File: src/rtl/wb_port_arbiter_pkg.sv
// Shared writeback definitions: datapath widths, the hard-wired zero register
// and the write request record used by the writeback stage and the arbiter.
package wb_port_arbiter_pkg;

   localparam int DATA_W = 16;
   localparam int ADDR_W = 4;

   // Writes to register 0 are discarded by the register file.
   localparam logic [ADDR_W-1:0] REG_ZERO = '0;

   typedef struct packed {
      logic              we;
      logic [ADDR_W-1:0] rd;
      logic [DATA_W-1:0] data;
   } wb_req_t;

endpackage

File: src/rtl/wb_port_arbiter_fifo.sv
// wb_result_fifo: buffers MDU results until an idle writeback slot.
// Each entry carries a valid bit so a younger pipeline write to the same
// register can cancel it in place; the slot still drains in order.
module wb_result_fifo #(
   parameter int DATA_W = 16,
   parameter int ADDR_W = 4,
   parameter int DEPTH  = 2
) (
   input  logic              clk,
   input  logic              reset,
   input  logic              push,
   input  logic [ADDR_W-1:0] push_rd,
   input  logic [DATA_W-1:0] push_data,
   input  logic              pop,
   input  logic              squash_en,
   input  logic [ADDR_W-1:0] squash_rd,
   input  logic [ADDR_W-1:0] query_rd,
   output logic              empty,
   output logic              full,
   output logic              head_valid,
   output logic [ADDR_W-1:0] head_rd,
   output logic [DATA_W-1:0] head_data,
   output logic              pend_hit
);

   localparam int PTR_W = (DEPTH > 1) ? $clog2(DEPTH) : 1;
   localparam int CNT_W = $clog2(DEPTH + 1);

   logic [PTR_W-1:0] wr_ptr_q, wr_ptr_d;
   logic [PTR_W-1:0] rd_ptr_q, rd_ptr_d;
   logic [CNT_W-1:0] count_q, count_d;
   logic [DEPTH-1:0] vld_q, vld_d;
   logic [ADDR_W-1:0] rd_mem_q   [DEPTH];
   logic [DATA_W-1:0] data_mem_q [DEPTH];

   assign empty      = (count_q == '0);
   assign full       = (count_q == CNT_W'(DEPTH));
   assign head_valid = vld_q[rd_ptr_q];
   assign head_rd    = rd_mem_q[rd_ptr_q];
   assign head_data  = data_mem_q[rd_ptr_q];

   // Pointer and occupancy update; power-of-two depth lets pointers wrap naturally.
   always_comb begin
      wr_ptr_d = wr_ptr_q;
      rd_ptr_d = rd_ptr_q;
      count_d  = count_q;
      if (push) wr_ptr_d = wr_ptr_q + PTR_W'(1);
      if (pop)  rd_ptr_d = rd_ptr_q + PTR_W'(1);
      case ({push, pop})
         2'b10:   count_d = count_q + CNT_W'(1);
         2'b01:   count_d = count_q - CNT_W'(1);
         default: count_d = count_q;
      endcase
   end

   // Valid bits: squash older matches first, then pop, then the new push wins.
   always_comb begin
      vld_d = vld_q;
      for (int i = 0; i < DEPTH; i++) begin
         if (squash_en && (rd_mem_q[i] == squash_rd)) vld_d[i] = 1'b0;
      end
      if (pop)  vld_d[rd_ptr_q] = 1'b0;
      if (push) vld_d[wr_ptr_q] = 1'b1;
   end

   // Hazard lookup across all live entries; register 0 never hits.
   always_comb begin
      pend_hit = 1'b0;
      for (int i = 0; i < DEPTH; i++) begin
         if (vld_q[i] && (rd_mem_q[i] == query_rd)) pend_hit = 1'b1;
      end
      if (query_rd == '0) pend_hit = 1'b0;
   end

   // Control state; reset empties the buffer.
   always_ff @(posedge clk or posedge reset) begin
      if (reset) begin
         wr_ptr_q <= '0;
         rd_ptr_q <= '0;
         count_q  <= '0;
         vld_q    <= '0;
      end else begin
         wr_ptr_q <= wr_ptr_d;
         rd_ptr_q <= rd_ptr_d;
         count_q  <= count_d;
         vld_q    <= vld_d;
      end
   end

   // Entry payload; qualified by the valid bits so it needs no reset.
   always_ff @(posedge clk) begin
      if (push) begin
         rd_mem_q[wr_ptr_q]   <= push_rd;
         data_mem_q[wr_ptr_q] <= push_data;
      end
   end

endmodule

File: src/rtl/wb_port_arbiter.sv
// wb_port_arbiter: shares the register-file write port between the pipeline
// writeback stream (always first) and buffered MDU results (idle slots only),
// with a starvation guard that asks the pipeline for a bubble.
module wb_port_arbiter #(
   parameter int DATA_W       = wb_port_arbiter_pkg::DATA_W,
   parameter int ADDR_W       = wb_port_arbiter_pkg::ADDR_W,
   parameter int DEPTH        = 2,
   parameter int STARVE_LIMIT = 4
) (
   input  logic              clk,
   input  logic              reset,
   input  logic              pipe_we,
   input  logic [ADDR_W-1:0] pipe_rd,
   input  logic [DATA_W-1:0] pipe_data,
   input  logic              mdu_valid,
   input  logic [ADDR_W-1:0] mdu_rd,
   input  logic [DATA_W-1:0] mdu_data,
   output logic              mdu_ready,
   input  logic [ADDR_W-1:0] query_rd,
   output logic              pend_hit,
   output logic              stall_req,
   output logic              rf_we,
   output logic [ADDR_W-1:0] rf_waddr,
   output logic [DATA_W-1:0] rf_wdata,
   output logic              proto_err
);

   import wb_port_arbiter_pkg::*;

   localparam int SC_W = $clog2(STARVE_LIMIT + 1);

   logic              fifo_empty;
   logic              fifo_full;
   logic              head_valid;
   logic [ADDR_W-1:0] head_rd;
   logic [DATA_W-1:0] head_data;
   logic              push;
   logic              pop;

   wb_req_t           rf_q, rf_d;
   logic [SC_W-1:0]   starve_q, starve_d;
   logic              stall_req_q, stall_req_d;
   logic              proto_err_q, proto_err_d;

   assign mdu_ready = !fifo_full;
   assign push      = mdu_valid && mdu_ready;
   assign pop       = !pipe_we && !fifo_empty;

   wb_result_fifo #(
      .DATA_W (DATA_W),
      .ADDR_W (ADDR_W),
      .DEPTH  (DEPTH)
   ) u_fifo (
      .clk        (clk),
      .reset      (reset),
      .push       (push),
      .push_rd    (mdu_rd),
      .push_data  (mdu_data),
      .pop        (pop),
      .squash_en  (pipe_we),
      .squash_rd  (pipe_rd),
      .query_rd   (query_rd),
      .empty      (fifo_empty),
      .full       (fifo_full),
      .head_valid (head_valid),
      .head_rd    (head_rd),
      .head_data  (head_data),
      .pend_hit   (pend_hit)
   );

   // Priority mux: pipeline, else FIFO head; register 0 and squashed heads still use the slot.
   always_comb begin
      rf_d = '0;
      if (pipe_we) begin
         rf_d.we   = (pipe_rd != REG_ZERO);
         rf_d.rd   = pipe_rd;
         rf_d.data = pipe_data;
      end else if (!fifo_empty) begin
         rf_d.we   = head_valid && (head_rd != REG_ZERO);
         rf_d.rd   = head_rd;
         rf_d.data = head_data;
      end
   end

   // Starve counter, one-cycle bubble request and sticky protocol flag.
   always_comb begin
      starve_d = starve_q;
      if (fifo_empty || pop) begin
         starve_d = '0;
      end else if (starve_q != SC_W'(STARVE_LIMIT)) begin
         starve_d = starve_q + SC_W'(1);
      end
      stall_req_d = (starve_q == SC_W'(STARVE_LIMIT)) && !stall_req_q;
      proto_err_d = proto_err_q || (stall_req_q && pipe_we);
   end

   // Output and control registers.
   always_ff @(posedge clk or posedge reset) begin
      if (reset) begin
         rf_q        <= '0;
         starve_q    <= '0;
         stall_req_q <= 1'b0;
         proto_err_q <= 1'b0;
      end else begin
         rf_q        <= rf_d;
         starve_q    <= starve_d;
         stall_req_q <= stall_req_d;
         proto_err_q <= proto_err_d;
      end
   end

   assign rf_we     = rf_q.we;
   assign rf_waddr  = rf_q.rd;
   assign rf_wdata  = rf_q.data;
   assign stall_req = stall_req_q;
   assign proto_err = proto_err_q;

endmodule
File: config.mk
export PLATFORM = ihp-sg13g2
export DESIGN_NAME = wb_port_arbiter
export DESIGN_NICKNAME = d
export VERILOG_FILES = /design/src/rtl/wb_port_arbiter_pkg.sv /design/src/rtl/wb_port_arbiter_fifo.sv /design/src/rtl/wb_port_arbiter.sv
export SDC_FILE = /design/constraint.sdc
export NUM_CORES = 1
export LEC_CHECK = 0
export BUFFER_PORTS_ARGS = -buffer_cell sg13g2_buf_2
export CORE_MARGIN = 20
export CORE_UTILIZATION = 50
export DETAILED_ROUTE_END_ITERATION = 8
export PLACE_DENSITY = 0.77
export SYNTH_ARGS = -nofsm -noshare
export SYNTH_HDL_FRONTEND = slang
export SYNTH_SLANG_ARGS = --single-unit
File: constraint.sdc
create_clock -name clk -period 3.15 [get_ports clk]
set_clock_uncertainty 0.2 [all_clocks]
set_input_delay 0.315 -clock clk [delete_from_list [all_inputs] [get_ports clk]]
set_output_delay 0.315 -clock clk [all_outputs]
set_load 0.05 [all_outputs]
==> results of run 1 <==
[worst max path at each step]
| stage | cells past startpoint | end |
|---|---|---|
| final | 5 | pend_hit |
| after floorplan | 3 | pend_hit |
| after global routing | 5 | pend_hit |
| after global placement | 6 | u_fifo.vld_q[0] |
| after detailed placement | 6 | u_fifo.vld_q[0] |
| after CTS | 5 | pend_hit |
[placed cells by master (no fill, tap or decap), types with 2 or more instances in the layout]
| master | n |
|---|---|
| a21o_1 | 4 |
| a21oi_1 | 5 |
| a22oi_1 | 22 |
| and2_1 | 2 |
| and3_1 | 2 |
| buf_1 | 18 |
| buf_2 | 72 |
| buf_8 | 16 |
| dfrbpq_1 | 72 |
| dlygate4sd3_1 | 34 |
| inv_1 | 36 |
| mux2_1 | 60 |
| nand2_1 | 4 |
| nand3_1 | 2 |
| nand4_1 | 2 |
| nor2_1 | 5 |
| nor2_2 | 2 |
| nor2b_1 | 4 |
| nor3_1 | 7 |
| nor4_1 | 4 |
| o21ai_1 | 7 |
| tiehi | 40 |
| xnor2_1 | 7 |
| xor2_1 | 8 |
[power by group through the flow]
stage	logic (mW)	clock network [mW]	registers, mW
after floorplan	0.613	0	1.98
after global placement	0.830	0	1.90
after detailed placement	0.848	0	1.91
after CTS	0.877	0.646	1.90
after global routing	0.943	0.677	1.93
final	0.878	0.635	1.90
[metrics by stage]
stage / area [um2] / hold WS (ns) / util [%] / setup slack, ns
6_report: 7820 / 0.00845 / 67.8 / 1.51
3_5_place_dp: 6830 / 0.0806 / 59.2 / 1.61
4_1_cts: 7800 / 0.00212 / 67.7 / 1.51
5_1_grt: 7820 / 0.00111 / 67.8 / 1.44
2_1_floorplan: 6280 / 0.0757 / - / 1.71
3_3_place_gp: 6830 / 0.0765 / 59.2 / 1.62
[per-layer routing]
layer	global-route usage, %	routed length (um)	vias to the layer above
Metal5	0	0	-
Metal4	0	73	0
Metal3	10.4	4700	23
Metal2	17.5	6030	1047
Metal1	-	-	1278
[cell type report]
| cell class | instances | area [um2] |
|---|---|---|
| clock buffers | 17 | 392 |
| clock inverters | 8 | 43.5 |
| fillers | 548 | 3710 |
| inverters | 28 | 152 |
| multi-input cells | 151 | 2070 |
| flip-flops and latches | 72 | 3530 |
| tie cells | 40 | 290 |
| repair buffers | 124 | 1340 |
[registers in the layout, summed over array words and instances (netlist names)]
name               cells
proto_err              1
rf_we                  1
stall_req              1
u_fifo.rd_mem_q        8
u_fifo.count_q         2
u_fifo.wr_ptr_q        1
u_fifo.vld_q           2
u_fifo.rd_ptr_q        1
starve_q               3
u_fifo.data_mem_q     32
rf_wdata              16
rf_waddr               4
[kinds of logic after synthesis]
kind of cell | count (synthesis) | share of synthesized area, %
flip-flops | 72 | 58.8
AO/OA/AOI/OAI | 38 | 6.64
other | 1 | 0.121
XOR/XNOR | 15 | 3.63
multiplexers | 61 | 18.5
AND/OR/NAND/NOR | 37 | 5.81
buffers and inverters | 41 | 6.50
[critical path: cells and delay by family (launching register included)]
| kind | cells | cell delay (ns) |
|---|---|---|
| flops | 1 | 0.23 |
| buf+inv | 1 | 0.17 |
| simple gates | 1 | 0.16 |
| compound gates | 2 | 0.13 |
| xor+xnor | 1 | 0.12 |
==> metrics.csv, run 1 <==
metric,value,unit
IO Port Bufs,72,
CTS root buf,buf_4,
n_taps,0,
CP max stage delay,0.23,ns
critical path class,register to primary output,
Final Hold Viols,0,
CP endpoint kind,primary output,
final setup TNS,0,ns
Synth Flop Type,dfrbpq_1,
clock buffer depth,2,
R2R Setup Slk,1.68,ns
Flop pwr share,55.7,%
vias in the first global route,2515,
Worst path most repeated cell,o21ai_1,
die width,150,um
first-pass GRT wire length,16.5,mm
Die H,150,um
DRT iter0 DRCs,83,
routed len/inst,24.6,um
Register-to-Register Path Depth,4,
Static Leak,289,nW
CP Cell Sequence,"xor2_1, nor4_1, o21ai_1, o21ai_1, buf_2",
combinational power share,25.7,%
largest net degree at the start of global routing,17,
Synth top area share,58.8,%
synth top area cells,"dfrbpq_1, mux2_1, a22oi_1, inv_1, xor2_1",
Non-Filler Instances,440,
die footprint,22400,um2
io pins,73,
drt via density,5.34,
Worst Hold Class,input port to register,
core footprint,11500,um2
clock transition at the registers of the reported paths,0.03,ns
CP startpoint kind,register,
CTS Hold Bufs,33,
final worst path period share,52.1,%
actual slew at the worst max-slew pin,0.275,ns
Hold Crit Start,pipe_data[6],
sequential area share after synthesis,58.8,%
Post-CTS Resized,0,
Post-Syn Area per Cell,22.6,um2
internal power,2.59,mW
std cell rows,28,
Max VDD drop,3.00,mV
Clock Latency Late Sink,0.33,ns
post-route DRC violation count,0,
H-Tree Depth,4,
"count leader, synth",dfrbpq_1,
Max Cap Viol,0,
sw power,0.817,mW
Yosys top cell by area,dfrbpq_1,
fraction of layout cells with a size suffix above 1,21.4,%
failing checks,fanout limit,
#FFs+latches synth,72,
Mapped Cells,265,
max-fanout violation count,1,
Overall Global Routing Usage,6.75,%
total power,3.41,mW
pwr/cell area,436,nW/um2
hold path depth,3,
CP Data Required Time,2.63,ns
HPWL Detailed,8.02,mm
Routed Antenna Nets,0,
postcts setup bufs,0,
final net count,482,
CTS Sinks,72,
CTS tree,done,
RSZ-0062 raised after global routing,false,
initial antenna violation count,0,
"Max FO, Critical Path",5,
FMAX,610,MHz
total vias in the final route,2348,
relative slew slack,89.0,%
Synth cell types,29,
Routed WL,10.8,mm
synthesized area,6000,um2
routability congestion estimate,0.518,
Pre-antenna DRT Iters,4,
hold endpoint,rf_wdata[6],
CTS buffer count,17,
Worst Setup SP,u_fifo.rd_mem_q[0][1],
status,"finished, violations left",
CP arrival,1.12,ns
Initial Util,52.0,%
Layout area overhead,30.3,%
sw frac,24.0,%
min cycle time layout,1.64,ns
Placed Cells,381,
grt ovf,0,
slowest CP cell,dfrbpq_1,
final setup violation count,0,
warnings from Yosys,1,
ANT cells,0,
reg2reg start,u_fifo.count_q[0],
clock network power share,18.6,%
pins over their slew limit,0,
worst r2r dst,u_fifo.data_mem_q[1][15],
Post-synth top cells,"dfrbpq_1, mux2_1, inv_1",
Note: power is estimated with default switching activity, not from simulation.
==> run 2, diff against run 1 <==
clock period = 1.7 ns   (was 3.15 ns; I/O delays follow)
==> run 2 against run 1 <==
The flow still finishes with violations (fanout limit). Sequential share of layout area fell by 1.0 points. Critical path type is now input port to register. Largest cell class unchanged. Critical endpoint is now rf_wdata[0]. Critical path depth grew 2. Sequential power rose by 85%. Core utilization rose by 1.5 points. First-iteration DRC count rose by 67%. Worst hold slack better by 0.0016 ns.
==> metrics.csv, run 2 (synthesis results as in run 1) <==
metric,value,unit
final setup violation count,0,
Layout area overhead,33.3,%
max-fanout violation count,1,
die footprint,22400,um2
most frequent cells in the layout,"buf_2, dfrbpq_1, mux2_1",
routed len/inst,25.1,um
io pins,73,
Routed Antenna Nets,0,
CTS buffer count,17,
final worst path period share,92.2,%
actual slew at the worst max-slew pin,0.234,ns
sw power,1.51,mW
routability congestion estimate,0.517,
combinational power share,26.2,%
post-layout util,69.3,%
clock network power share,18.4,%
placed inst area,6840,um2
largest net degree at the start of global routing,17,
Overall Global Routing Usage,7.21,%
initial antenna violation count,0,
sw frac,23.8,%
die width,150,um
vias in the first global route,2522,
pins over their slew limit,0,
Metal4 Use GR,0,%
Pre-antenna DRT Iters,4,
Clock Latency Late Sink,0.33,ns
grt ovf,0,
clock buffer depth,2,
drt via density,5.22,
failing checks,fanout limit,
status,"finished, violations left",
internal power,4.83,mW
Routed WL,11.3,mm
fraction of layout cells with a size suffix above 1,21.7,%
"commonest non-fill, non-tap cell in the layout",buf_2,
Max Cap Viol,0,
CTS Sinks,72,
final net count,493,
clock transition at the registers of the reported paths,0.03,ns
Reg with most FFs,u_fifo.data_mem_q,
std cell rows,28,
DRT iter0 DRCs,139,
Worst Hold Class,input port to async pin,
IO Port Bufs,72,
n_taps,0,
total vias in the final route,2356,
final setup TNS,0,ns
CP startpoint kind,input port,
Initial Util,52.0,%
pwr/cell area,793,nW/um2
Die H,150,um
CP Data Required Time,1.72,ns
post-route DRC violation count,0,
Top Usage Layer GRT,Metal2,
CP endpoint kind,register,
HPWL Detailed,8.26,mm
Max VDD drop,4.62,mV
Final Instance Area,8000,um2
Largest register FFs,32,
routing usage on Metal3,10.8,%
core footprint,11500,um2
critical path class,input port to register,
relative slew slack,90.7,%
CTS tree,done,
CTS root buf,buf_4,
first-pass GRT wire length,17.4,mm
ANT cells,0,
CP arrival,1.58,ns
H-Tree Depth,4,
FMAX,638,MHz
Flop pwr share,55.3,%
RSZ-0062 raised after global routing,false,
fillers,521,
GR Util Metal2,19.1,%
"Max FO, Critical Path",8,
Static Leak,284,nW
Final Hold Viols,0,
min cycle time layout,1.57,ns
run 2: critical path, stage by stage:
cell and delay, ns:
dlygate4sd3_1 0.36, buf_2 0.11, nor2_2 0.20, buf_2 0.20, a22oi_1 0.10, dlygate4sd3_1 0.42
inv_1 0.03
run 2: per-stage QoR:
stage	total power, mW	instances	hold WS, ns	worst slack (ns)
2_1_floorplan	4.80	304	0.0757	0.480
3_3_place_gp	5.07	382	0.0744	0.342
3_5_place_dp	5.13	382	0.0768	0.296
4_1_cts	6.38	451	0.00986	0.122
5_1_grt	6.63	451	0.00740	0.0324
6_report	6.34	451	0.0100	0.133
run 2: timing repair:
| action | 4_1_cts | 5_1_grt |
|---|---|---|
| endpoints found under the hold margin | 70 | 0 |
| setup endpoints to repair | 0 | 1 |
| gates resized for setup | 0 | 1 |
| setup buffers | 0 | 0 |
| hold buffers | 44 | 0 |
run 2: path summary, 6_finish.rpt:
path                              startpoint           end  slack (ns)  cells after the start
setup / recovery                     pipe_we   rf_wdata[0]        0.13                      7
hold / removal                         reset  rf_wdata[12]        0.01                      2
setup reg to reg           u_fifo.count_q[1]   rf_wdata[0]        0.14                      6
hold reg to reg                    proto_err     proto_err        0.09                      1
max in group asynchronous              reset   rf_wdata[1]        0.87                      4
min in group clk                   proto_err     proto_err        0.09                      1
run 2: power groups by stage:
| stage | Clock, mW | Combinational, mW | Sequential [mW] |
|---|---|---|---|
| floorplan | 0 | 1.14 | 3.66 |
| finish | 1.17 | 1.66 | 3.51 |
| global placement | 0 | 1.55 | 3.53 |
| detailed placement | 0 | 1.58 | 3.55 |
| CTS | 1.19 | 1.67 | 3.52 |
| global route | 1.27 | 1.79 | 3.57 |
run 2: routing by layer:
metal   share of wire [%]  wire length (um)  vias to the layer above
Metal2                 55              6240                     1004
Metal3                 43              4810                       50
Metal4                2.3               255                        0
Metal1                  -                 -                     1302
Metal5                  0                 0                        -
run 2: layout make-up:
cell class	instances	area [um2]	share of cell area (%)
flip-flops and latches	72	3530	44.1
multi-input cells	151	2070	25.9
repair buffers	135	1520	19.0
clock buffers	17	392	4.90
tie cells	40	290	3.63
inverters	28	152	1.91
clock inverters	8	43.5	0.545
==> run 3, diff against run 2 <==
PLACE_DENSITY = 0.75   (was 0.77)
==> run 3 against run 2 <==
The flow still finishes with violations (fanout limit). Non-clock buffer count rose by 5. Die area stayed put. Clock-buffer cell count is the same. Largest power group unchanged.
==> metrics.csv, run 3 (synthesis results as in run 1) <==
metric,value,unit
postcts setup bufs,0,
fillers,510,
Routed Antenna Nets,0,
R2R Setup Slk,0.17,ns
H-Tree Depth,4,
die width,150,um
Initial Util,52.0,%
FMAX,639,MHz
"commonest non-fill, non-tap cell in the layout",buf_2,
status,"finished, violations left",
most frequent cells in the layout,"buf_2, dfrbpq_1, mux2_1",
area of the multi-input gates,2070,um2
vias in the first global route,2532,
Max VDD drop,14.1,mV
Clock Latency Late Sink,0.33,ns
Die H,150,um
CP startpoint kind,input port,
Pre-antenna DRT Iters,4,
Post-CTS Resized,0,
fraction of layout cells with a size suffix above 1,20.8,%
total vias in the final route,2405,
CTS Sinks,72,
CTS buffer count,17,
worst r2r dst,rf_we,
routed len/inst,24.6,um
pins over their slew limit,0,
Register-to-Register Path Depth,6,
actual slew at the worst max-slew pin,0.255,ns
post-route DRC violation count,0,
max-fanout violation count,1,
Final WS setup,0.135,ns
final setup TNS,0,ns
grt ovf,0,
HPWL Detailed,8.04,mm
Overall Global Routing Usage,7.04,%
final setup violation count,0,
final worst path period share,92.1,%
Worst Setup SP,pipe_we,
CP endpoint kind,register,
routability congestion estimate,0.518,
critical path class,input port to register,
n_taps,0,
initial antenna violation count,0,
CTS tree,done,
Reg with most FFs,u_fifo.data_mem_q,
min cycle time layout,1.57,ns
Worst Hold Class,register to register,
first-pass GRT wire length,17.0,mm
io pins,73,
Static Leak,283,nW
clock transition at the registers of the reported paths,0.03,ns
Max Cap Viol,0,
largest net degree at the start of global routing,17,
CTS root buf,buf_4,
Routed WL,11.2,mm
Final Hold Viols,0,
relative slew slack,89.8,%
end of the critical path,rf_wdata[5],
RSZ-0062 raised after global routing,false,
CP Data Required Time,1.72,ns
reg2reg start,u_fifo.count_q[1],
core footprint,11500,um2
CP arrival,1.59,ns
final net count,498,
"Max FO, Critical Path",8,
Largest register FFs,32,
DRT iter0 DRCs,109,
clock buffer depth,2,
register area,3530,um2
ANT cells,0,
failing checks,fanout limit,
std cell rows,28,
die footprint,22400,um2
Layout area overhead,34.3,%
DP Worst Slack,0.310,ns
IO Port Bufs,72,
drt via density,5.27,
pwr/cell area,789,nW/um2
-- run 3: cell count changes in the layout (fill, tap and decap cells not counted), sizes merged --
| cell | change |
|---|---|
| dlygate4sd3 | +3 |
| buf | +2 |
-- run 3: worst min-delay path by stage --
stage                           start  slack [ns]          end  depth (start not counted)
after floorplan           starve_q[0]        0.08  starve_q[0]                          1
after global routing        proto_err        0.10    proto_err                          1
after detailed placement    proto_err        0.08    proto_err                          1
final                       proto_err        0.08    proto_err                          1
after CTS                   proto_err        0.09    proto_err                          1
after global placement      proto_err        0.08    proto_err                          1
-- run 3: through the flow --
step           power (mW)  area (um2)  util, %  std cells  hold slack (ns)
5_1_grt              6.63        8050     69.8        456            0.103
4_1_cts              6.39        8050     69.8        456           0.0873
2_1_floorplan        4.80        6280        -        304           0.0757
3_5_place_dp         5.11        6850     59.4        384           0.0773
6_report             6.36        8050     69.8        456           0.0814
3_3_place_gp         5.07        6850     59.4        384           0.0754
-- run 3: final cells by class --
class,count,share of cell area [%]
Clock buffer,17,4.87
Clock inverter,8,0.541
Inverter,28,1.89
Multi-Input combinational cell,151,25.7
Sequential cell,72,43.8
Tie cell,40,3.60
Timing Repair Buffer,140,19.6
-- run 3: critical path, cell delays in order --
cell           delay (ns)
dlygate4sd3_1        0.35
buf_2                0.11
buf_1                0.18
buf_1                0.24
a22oi_1              0.11
dlygate4sd3_1        0.40
inv_1                0.03
-- run 3: routing by layer --
layer	vias up	wire length (um)	GRT usage [%]
Metal1	1313	-	-
Metal2	1036	6030	18.0
Metal3	56	4770	10.7
Metal4	0	410	0.357
Metal5	-	0	0
-- run 3: power by group --
part	switching (mW)	internal [mW]	total (mW)
sequential	0.300	3.21	3.51
combinational	0.755	0.909	1.66
clock	0.457	0.723	1.18
total	1.51	4.84	6.36
-- run 3: repair_timing --
action                                  in CTS  in global routing
endpoints found under the hold margin       73                  0
hold buffers                                47                  0
endpoints found under the setup margin       0                  0
